### config.mk
export PLATFORM = asap7
export DESIGN_NAME = depacketizer_da
export DESIGN_NICKNAME = d
export VERILOG_FILES = /design/src/rtl/depacketizer_da.sv
export SDC_FILE = /design/constraint.sdc
export NUM_CORES = 1
export LEC_CHECK = 0
export BUFFER_PORTS_ARGS = -buffer_cell BUFx4_ASAP7_75t_R
export CORE_ASPECT_RATIO = 0.6
export CORE_MARGIN = 1
export CORE_UTILIZATION = 51
export CORNER = TC
export CTS_BUF_LIST = BUFx4_ASAP7_75t_R
export CTS_CLUSTER_DIAMETER = 50
export DETAILED_ROUTE_END_ITERATION = 7
export PLACE_DENSITY = 0.93
export SYNTH_ARGS = -nofsm -noshare
export SYNTH_HDL_FRONTEND = slang
export SYNTH_SLANG_ARGS = --single-unit
### constraint.sdc
# times in ps, capacitances in fF
create_clock -name clk -period 325 [get_ports clk]
set_input_delay 65 -clock clk [delete_from_list [all_inputs] [get_ports clk]]
set_output_delay 65 -clock clk [all_outputs]
set_load 1 [all_outputs]
### src/rtl/depacketizer_da.sv
// depacketizer_da: reassembles fixed-length NoC packets into user data
// plus the return destination and VC carried by the sender.
module depacketizer_da #(
    parameter int ADDRESS_WIDTH      = 4,
    parameter int VC_ADDRESS_WIDTH   = 1,
    parameter int WIDTH_IN           = 36,
    parameter int WIDTH_OUT          = 12,
    parameter int DEPACKETIZER_WIDTH = 1
) (
    input  logic                        clk,
    input  logic                        rst,
    input  logic [WIDTH_IN-1:0]         data_in,
    input  logic                        valid_in,
    output logic                        ready_out,
    output logic [WIDTH_OUT-1:0]        data_out,
    output logic [ADDRESS_WIDTH-1:0]    ret_dst_out,
    output logic [VC_ADDRESS_WIDTH-1:0] ret_vc_out,
    output logic                        valid_out,
    input  logic                        ready_in,
    output logic                        drop_out
);

    localparam int HPW = WIDTH_IN - 3 - ADDRESS_WIDTH - VC_ADDRESS_WIDTH;
    localparam int BPW = WIDTH_IN - 3 - VC_ADDRESS_WIDTH;
    localparam int PW  = WIDTH_OUT + ADDRESS_WIDTH + VC_ADDRESS_WIDTH;
    localparam int TOT = HPW + (DEPACKETIZER_WIDTH - 1) * BPW;
    localparam logic [1:0] LAST = 2'(DEPACKETIZER_WIDTH - 1);

    if (TOT < PW || DEPACKETIZER_WIDTH < 1 || DEPACKETIZER_WIDTH > 4) begin : g_param_check
        $fatal(1, "depacketizer_da: payload too narrow or bad flit count");
    end

    typedef enum logic {
        ASSEMBLE = 1'b0,
        HOLD     = 1'b1
    } state_e;

    state_e          state_q, state_d;
    logic [1:0]      cnt_q, cnt_d;
    logic [PW-1:0]   acc_q, acc_d;
    logic [PW-1:0]   pkt_q, pkt_d;
    logic            drop_q, drop_d;

    logic            f_valid, f_head, f_tail, accept;
    logic [PW+HPW-1:0] head_ext;
    logic [PW+BPW-1:0] body_ext;
    logic            unused_bits;

    assign f_valid  = data_in[WIDTH_IN-1];
    assign f_head   = data_in[WIDTH_IN-2];
    assign f_tail   = data_in[WIDTH_IN-3];
    assign accept   = valid_in & ready_out;
    // Earlier payload pieces shift up; only the low PW bits survive.
    assign head_ext = {{PW{1'b0}}, data_in[HPW-1:0]};
    assign body_ext = {acc_q, data_in[BPW-1:0]};

    assign unused_bits = ^{data_in[WIDTH_IN-4 -: VC_ADDRESS_WIDTH],
                           head_ext[PW+HPW-1:PW],
                           body_ext[PW+BPW-1:PW]};

    // State, counter, assembly and output registers.
    always_ff @(posedge clk or negedge rst) begin
        if (!rst) begin
            state_q <= ASSEMBLE;
            cnt_q   <= 2'd0;
            acc_q   <= '0;
            pkt_q   <= '0;
            drop_q  <= 1'b0;
        end else begin
            state_q <= state_d;
            cnt_q   <= cnt_d;
            acc_q   <= acc_d;
            pkt_q   <= pkt_d;
            drop_q  <= drop_d;
        end
    end

    // Next state: a retiring packet frees the slot for a same-cycle flit.
    always_comb begin
        state_d = state_q;
        cnt_d   = cnt_q;
        acc_d   = acc_q;
        pkt_d   = pkt_q;
        drop_d  = 1'b0;
        if (state_q == HOLD && ready_in) begin
            state_d = ASSEMBLE;
        end
        if (accept && f_valid) begin
            if (f_head) begin
                if (cnt_q != 2'd0) begin
                    drop_d = 1'b1;
                end
                if (DEPACKETIZER_WIDTH == 1) begin
                    cnt_d = 2'd0;
                    if (f_tail) begin
                        pkt_d   = head_ext[PW-1:0];
                        state_d = HOLD;
                    end else begin
                        drop_d = 1'b1;
                    end
                end else begin
                    acc_d = head_ext[PW-1:0];
                    cnt_d = 2'd1;
                end
            end else if (cnt_q == 2'd0) begin
                drop_d = 1'b1;
            end else if (f_tail != (cnt_q == LAST)) begin
                drop_d = 1'b1;
                cnt_d  = 2'd0;
            end else if (cnt_q == LAST) begin
                pkt_d   = body_ext[PW-1:0];
                state_d = HOLD;
                cnt_d   = 2'd0;
            end else begin
                acc_d = body_ext[PW-1:0];
                cnt_d = cnt_q + 2'd1;
            end
        end
    end

    // Outputs: handshake flags from state, fields from the packet register.
    always_comb begin
        ready_out   = (state_q == ASSEMBLE) | ready_in;
        valid_out   = (state_q == HOLD);
        drop_out    = drop_q;
        data_out    = pkt_q[WIDTH_OUT-1:0];
        ret_vc_out  = pkt_q[WIDTH_OUT +: VC_ADDRESS_WIDTH];
        ret_dst_out = pkt_q[PW-1 -: ADDRESS_WIDTH];
    end

endmodule
# Yosys cells after proc, flatten, opt, wreduce, memory -nomap -nowiden
# Cells that the tools add are included.
# W data, S select, Z words.
# classes
mul	0
bitwise_logic	3
n_div	0
eq_ne	2
n_reduce_logical	6
n_shift	0
addsub	1
n_lt_le_gt_ge	0
muxes	13
# op_table
operator	count
$mux W1	10
$mux W2	3
$reduce_and A3 Y1	1
$add A2 B1 Y2 const B	1
$logic_and A1 B1 Y1	2
$logic_not A2 Y1	1
$ne A2 B2 Y1 const B	1
$reduce_and A2 Y1	1
$reduce_bool A2 Y1	1
$and A1 B1 Y1	1
$ne A1 B1 Y1	1
$not A1 Y1	1
$or A1 B1 Y1	1
# totals
ram_bits	0
mem_bits_ro	0
wordCells	29
inputBits	40
regBits	21
out_inout_bits	20
latch_bits	0
n_memories	0

# Logic depth before layout (Yosys ltp)
# Gate-level depths: netlist of run 1.
# logic_depth
ltp_word	6
mapped_depth	4
ltp_nobuf	3

# Worst setup path after synthesis of run 1
# No wires, ideal clock.
# synth_path
path_kind	input -> register
startpoint	in data_in[35]
endpoint	reg pkt_q[0]
setup_time_ps	18.8
path_stages	4
arrival_time_ps	180.0
required_time_ps	306.2
n_path_buf	1
setup_slack_ps	126.2
path_cell_list	OA211x2 -> NAND2x2 -> BUFx6f -> OA21x2
# synth_via
elab_chain_cells	2
# synth_lines
item	line	text
start: declaration	12	input logic [WIDTH_IN-1:0] data_in,
$logic_and A1 B1 Y1	88	if (accept && f_valid) begin
$reduce_and A3 Y1 (no source line)	--	
end signal: assignment	73	pkt_q <= pkt_d;
end: declaration	41	logic [PW-1:0] pkt_q, pkt_d;
# Every way passes these cells.
# A chain may end at the register's enable or synchronous reset.

# Worst setup path in the final report of run 1
# layout_path
startpoint	reg state_q (netlist: valid_out)
endpoint	out ready_out
# layout_via
elab_chain_cells	2
# layout_lines
item	line	text
start: declaration	38	state_e state_q, state_d;
start signal: assignment	70	state_q <= state_d;
$not A1 Y1	123	ready_out = (state_q == ASSEMBLE) | ready_in;
$or A1 B1 Y1	123	
end: declaration	14	output logic ready_out,
# Every way passes these cells.

==> metrics.txt, run 1 <==
num rows=14; final WL=299 µm; M2 wire length=104 µm; post-cts resize count=0; Initial Util=55.3%; status=complete, no violations; Leak=14.8 nW; Main synth FF type=DFFASRHQNx1; Critical Path Start Type=flop; die area=53.4 µm²; Placed Cells=185; largest net degree at the start of global routing=22; Clk Latency, worst-skew pair=52 ps; CP max stage delay=68 ps; Power Dens Cells=9440 nW/µm²; WL/cell=1.58 µm; RSZ-0062 raised after global routing=false; Worst setup EP type=output pin; Layout Nets=202; part of the Yosys area used for sequential elements=56.4%; Fmax=4120 MHz; Total GRT Usage=7.32%; Post-Syn Area=14.1 µm²; cts bufs inserted=3; Layout Cells excl Fill=189; share of layout cells above drive strength 1=38.5%; gpl congestion=0.492; Die Wd=8.79 µm; gr ovfl total=0; Final Cycle Share=74.6%; Die H=6.08 µm; hold crit path type=in2async; core area=25.5 µm²; slowest stage cell on the critical path=DFFASRHQNx1; CP Class=reg2out; clk sinks=21; Tmin final=242 ps; clk_skew=2.38 ps; setup bufs post-CTS=0; Yosys top cell by area=DFFASRHQNx1; Worst Max-Slew Pin Slew=69.4 ps; crit-path cells=OR2x2 > BUFx4; clk root buf=BUFx4; Setup TNS=0 ps; first-pass GRT wire length=485 µm; MaxCap Viol Count=0; Pre-Repair DR Iteration Count=2; post-synthesis register bit count=21; Synth Area per Inst=0.144 µm²; Yosys warning count=1; via count=1129; HPWL after DPL=230 µm; io pins=60; Via density=5.97; CTS tree=done; Fin Hold WS=14.3 ps; H-tree depth=1; Slew Viols, Final=0; top cells by count, synth=INVx1, DFFASRHQNx1, AND3x1; Post-synth ARST share=100%; Slew HR=78.3%; 1st-iter DRT viols=2; largest cells by area after synthesis=DFFASRHQNx1, AND3x1, AO21x1; endpoints failing hold=0; M3 wire length=137 µm; IO buf count=43; Hold Buf Count CTS=0; Final Setup Violations=0; Area growth, synth to finish=42.8%; Routed Antenna Nets=0; post-synth top area share=56.4%; WP data required=260 ps; clock transition at the registers of the reported paths=23 ps; Clock Tree Buf Depth=2; Antenna diodes=0; R2R setup slack=112 ps; CP max FO=3; vias in the first global route=1145; drt drc=0; WL M4=35 µm; Unique masters post-synth=21; Peak VDD IR=2.26 mV; CP arrival=177 ps; count leader, synth=INVx1; Syn Inst Count=98
## per-stage QoR
| step | setup slack [ps] | utilization (%) | cell area (µm²) | total power [mW] |
|---|---|---|---|---|
| after floorplan | 126 | - | 15.0 | 0.115 |
| after global placement | 96.1 | 77.5 | 19.8 | 0.149 |
| after detailed placement | 92.3 | 77.5 | 19.8 | 0.151 |
| after CTS | 82.4 | 79.0 | 20.1 | 0.191 |
| after global routing | 78.0 | 79.0 | 20.1 | 0.196 |
| final | 82.5 | 79.0 | 20.1 | 0.190 |
## worst max-delay path: cells and delay by family (launching register included)
kind | cells | cell delay (ps)
DFF | 1 | 68
and+or+nand+nor | 1 | 31
buffers and inverters | 1 | 27
## where the power goes
| group | total (mW) | internal, mW | switching, mW |
|---|---|---|---|
| Clock | 0.0412 | 0.0176 | 0.0236 |
| Sequential | 0.0811 | 0.0770 | 0.00405 |
| Combinational | 0.0679 | 0.0408 | 0.0272 |
## worst paths after layout
path | startpoint | end | depth (start not counted)
min reg2reg | pkt_q[5] | pkt_q[5] | 2
max in group asynchronous | rst | pkt_q[1] | 1
max | valid_out | ready_out | 2
max reg2reg | valid_out | cnt_q[0] | 4
min | rst | pkt_q[9] | 1
min in group clk | data_in[0] | pkt_q[0] | 2
## cell type report
class	count	area (µm²)
Multi-Input combinational cell	49	4.65
Tap cell	28	0.816
Fill cell	119	5.37
Clock inverter	1	0.0583
Tie cell	21	0.919
Timing Repair Buffer	44	4.48
Sequential cell	21	7.96
Clock buffer	3	0.306
Inverter	22	0.962
## kinds of logic (layout without fill, tap and decap cells)
family | after synthesis | after routing | share of synthesized area [%]
AND/OR/NAND/NOR | 24 | 24 | 15.9
AO/OA/AOI/OAI | 25 | 25 | 17.0
other | 1 | 21 | 0.310
buffers and inverters | 27 | 70 | 10.3
flip-flops | 21 | 21 | 56.4
## placed cells by master (no fill, tap or decap), types with 2 or more instances in the layout
master       instances
AND3x1              15
AND4x1               2
AO21x1              13
AO21x2               7
BUFx4               46
DFFASRHQNx1         21
INVx1               22
OA21x2               2
OR2x2                2
TIEHIx1             21
## metal layers
layer  share of wire, %  vias up  global-route usage (%)
M1                    -      416                       -
M2                   35      581                    14.4
M3                   46      106                    14.9
M4                   12       26                    3.75
M5                  7.4        0                    3.05
M6                    0        0                       0
M7                    0        -                       0
## flip-flops by register name, summed over array words and instances, names as in the netlist
name       flops
drop_out       1
cnt_q          2
pkt_q         17
valid_out      1
Note: power is estimated with default switching activity, not from simulation.
==> run 2: changes to the inputs <==
- CORE_UTILIZATION: 51 -> 42
- PLACE_DENSITY: 0.93 -> 0.83
- clock period: 325 -> 200 ps (I/O delays scaled with it)
==> metrics.txt, run 2 (synthesized netlist as in run 1, its figures left out) <==
Tmin final=222 ps; Via density=5.71; Final Cycle Share=111%; Fin Hold WS=3.85 ps; CTS tree=done; H-tree depth=1; Worst setup EP type=output pin; share of layout cells above drive strength 1=41.3%; Die Wd=9.48 µm; clk sinks=21; Pre-Repair DR Iteration Count=2; RSZ-0062 raised after global routing=true; Total GRT Usage=6.29%; Power Dens Cells=15100 nW/µm²; largest net degree at the start of global routing=22; clock transition at the registers of the reported paths=23 ps; WL/cell=1.50 µm; num rows=16; first-pass GRT wire length=490 µm; failing checks=setup timing; most frequent cells in the layout=BUFx4, INVx1, DFFASRHQNx1, TIEHIx1, AND3x1; clk root buf=BUFx4; HPWL after DPL=232 µm; IO buf count=43; Critical Path Start Type=flop; fillers=178; Clk Latency, worst-skew pair=52 ps; CP max stage delay=63 ps; drt drc=0; Slew Viols, Final=0; max reg flops=17; endpoints failing hold=0; FF/Latch Area=7.96 µm²; final worst slack=-22.2 ps; gr ovfl total=0; Final Setup Violations=2; Slew HR=78.2%; Fmax=4500 MHz; clk_skew=2.60 ps; WP data required=160 ps; MaxCap Viol Count=0; vias in the first global route=1135; die area=61.5 µm²; status=complete, but fails checks; Die H=6.49 µm; Layout Nets=208; io pins=60; 1st-iter DRT viols=17; count of buffer and inverter cells on the critical path=2; total power=0.318 mW; Initial Util=43.8%; Peak VDD IR=3.71 mV; crit-path cells=BUFx3 > OR2x2 > BUFx6f; CP top delay family=flip-flops; largest reg by FF count=pkt_q; Worst Max-Slew Pin Slew=69.7 ps; final WL=299 µm; Antenna diodes=0; Largest regs=pkt_q (17), cnt_q (2); pre-CTS setup slack=-0.186 ps; hold crit path type=in2async; Clock Tree Buf Depth=2; Leak=16.2 nW; commonest non-fill, non-tap cell in the layout=BUFx4; core area=32.2 µm²; CP Class=reg2out; Area growth, synth to finish=48.7%; cts bufs inserted=3; CP arrival=182 ps; CP max FO=2; area of the multi-input gates=4.65 µm²; via count=1136; slowest stage cell on the critical path=DFFASRHQNx1; Routed Antenna Nets=0; gpl congestion=0.551
## run 2: metrics by stage
| stage | setup TNS [ps] | cells | instance area [µm²] | util, % |
|---|---|---|---|---|
| floorplan | 0 | 118 | 15.0 | - |
| global placement | 0 | 191 | 20.1 | 62.5 |
| detailed placement | -0.186 | 191 | 20.1 | 62.5 |
| CTS | -41.0 | 198 | 20.9 | 64.9 |
| global route | -48.9 | 199 | 21.0 | 65.2 |
| finish | -41.4 | 199 | 21.0 | 65.2 |
## run 2: per-layer routing
layer / global-route usage, % / wire (µm)
M2: 12.3 / 99
M3: 12.2 / 140
M4: 4.50 / 44
M5: 2.07 / 14
M6: 0 / 0
M7: 0 / 0
## run 2: final cells by class
type | count | share of cell area, %
sequential | 21 | 37.9
tie | 21 | 4.38
multi-input combinational | 49 | 22.2
tap | 32 | 4.45
inverter | 22 | 4.66
timing repair buffer | 50 | 24.5
clock buffer | 4 | 1.95
## run 2: final timing paths
check	startpoint	end	slack (ps)	cells past startpoint
worst max-delay path	valid_out	ready_out	-22	3
worst min-delay path	rst	pkt_q[8]	4	2
worst max register to register	valid_out	pkt_q[1]	4	3
worst min register to register	pkt_q[4]	pkt_q[4]	70	2
max in group asynchronous	rst	pkt_q[6]	175	2
min in group clk	data_in[0]	pkt_q[0]	16	2
## run 2: timing repair
action,CTS,global route
pin swaps,1,3
gates cloned,0,0
hold buffers,1,0
gates resized for setup,5,0
endpoints found under the hold margin,21,0
setup buffers,2,1
setup endpoints to repair,2,8
## run 2: power breakdown
group	leakage (nW)	total [mW]	switching (mW)	internal (mW)
registers	3.46	0.131	0.00601	0.125
clock network	0.477	0.0733	0.0372	0.0361
logic	12.3	0.113	0.0445	0.0689
total	16.2	0.318	0.0877	0.230
==> run 3: changes to the inputs <==
- clock period: 200 -> 190 ps (I/O delays scaled with it)
==> metrics.txt, run 3 (synthesized netlist as in run 1, its figures left out) <==
status=complete, but fails checks; failing checks=setup timing; 1st-iter DRT viols=22; CP max FO=2; Slew HR=82.6%; endpoints failing hold=0; share of layout cells above drive strength 1=47.0%; Die H=6.49 µm; clock transition at the registers of the reported paths=22 ps; MaxCap Viol Count=0; RSZ-0062 raised after global routing=true; CP Class=reg2out; cts bufs inserted=3; CTS tree=done; Clock Tree Buf Depth=2; Die Wd=9.48 µm; Total GRT Usage=7.30%; H-tree depth=1; CP max stage delay=64 ps; hold crit path type=in2async; max reg flops=17; Layout Nets=224; clk sinks=21; drt drc=0; commonest non-fill, non-tap cell in the layout=BUFx4; Routed Antenna Nets=0; M2 wire length=114 µm; Fmax=4510 MHz; largest net degree at the start of global routing=22; num rows=16; Worst Max-Slew Pin Slew=55.6 ps; via count=1219; io pins=60; Critical Path Start Type=flop; slowest stage cell on the critical path=DFFASRHQNx1; final WL=346 µm; gr ovfl total=0; Via density=5.67; first-pass GRT wire length=562 µm; most frequent cells in the layout=BUFx4, DFFASRHQNx1, TIEHIx1; fillers=162; Antenna diodes=0; Pre-Repair DR Iteration Count=2; IO buf count=43; Peak VDD IR=4.40 mV; Slew Viols, Final=0; crit-path cells=BUFx3 > OR2x2 > BUFx6f; Tmin final=222 ps; count of buffer and inverter cells on the critical path=2; CP arrival=184 ps; Power Dens Cells=15900 nW/µm²; Final Setup Violations=21; Area growth, synth to finish=63.7%; WL/cell=1.61 µm; Worst setup EP type=output pin; gpl congestion=0.502; core area=32.2 µm²; M3 wire length=171 µm; vias in the first global route=1283; Fin Hold WS=2.82 ps; Clk Latency, worst-skew pair=52 ps; fin util=71.8%; WP data required=152 ps; clk_skew=2.26 ps; top layer in use=M5; Initial Util=43.8%; largest reg by FF count=pkt_q; WL M4=38 µm; final worst slack=-31.7 ps; HPWL after DPL=232 µm; Leak=19.2 nW; die area=61.5 µm²; CP top delay family=flip-flops; clk root buf=BUFx4; Final Cycle Share=117%; Largest regs=pkt_q (17), cnt_q (2)
## run 3: worst paths after layout
path | to | slack, ps | from | depth (start not counted)
worst max-delay path | ready_out | -32 | valid_out | 3
worst min-delay path | pkt_q[6] | 3 | rst | 2
worst max register to register | pkt_q[12] | -14 | valid_out | 5
worst min register to register | pkt_q[4] | 72 | pkt_q[4] | 2
max in group asynchronous | pkt_q[2] | 165 | rst | 2
min in group clk | pkt_q[14] | 14 | data_in[14] | 2
## run 3: cell type report
class,instances,area [µm²],share of cell area (%)
multi-input cells,52,5.03,21.8
well taps,32,0.933,4.04
tie cells,21,0.919,3.97
repair buffers,63,6.85,29.7
clock buffers,4,0.408,1.77
inverters,22,1.01,4.35
flip-flops and latches,21,7.96,34.4
## run 3: timing repair
action / CTS / global route
setup buffers: 5 / 9
endpoints found under the setup margin: 27 / 38
pin swaps: 16 / 2
gates resized for setup: 13 / 18
gates cloned: 3 / 1
endpoints found under the hold margin: 21 / 0
hold buffers: 1 / 0
## run 3: routing by layer
metal	vias up	global-route usage (%)
M6	0	0
M1	463	-
M4	32	2.96
M2	628	14.8
M7	-	0
M3	96	15.1
M5	0	3.08
## run 3: per-stage QoR
step / instances / cell area (µm²) / power [mW] / setup TNS, ps / worst slack [ps]
floorplan: 118 / 15.0 / 0.197 / -8.96 / -1.68
global placement: 192 / 20.3 / 0.258 / -159 / -12.7
detailed placement: 192 / 20.3 / 0.260 / -184 / -14.1
CTS: 205 / 21.9 / 0.346 / -173 / -30.2
global route: 215 / 23.1 / 0.381 / -291 / -35.9
finish: 215 / 23.1 / 0.369 / -211 / -31.7
## run 3: where the power goes
group          internal (mW)  switching, mW
clock network         0.0380         0.0385
logic                 0.0946         0.0579
registers              0.132        0.00771
total                  0.264          0.104
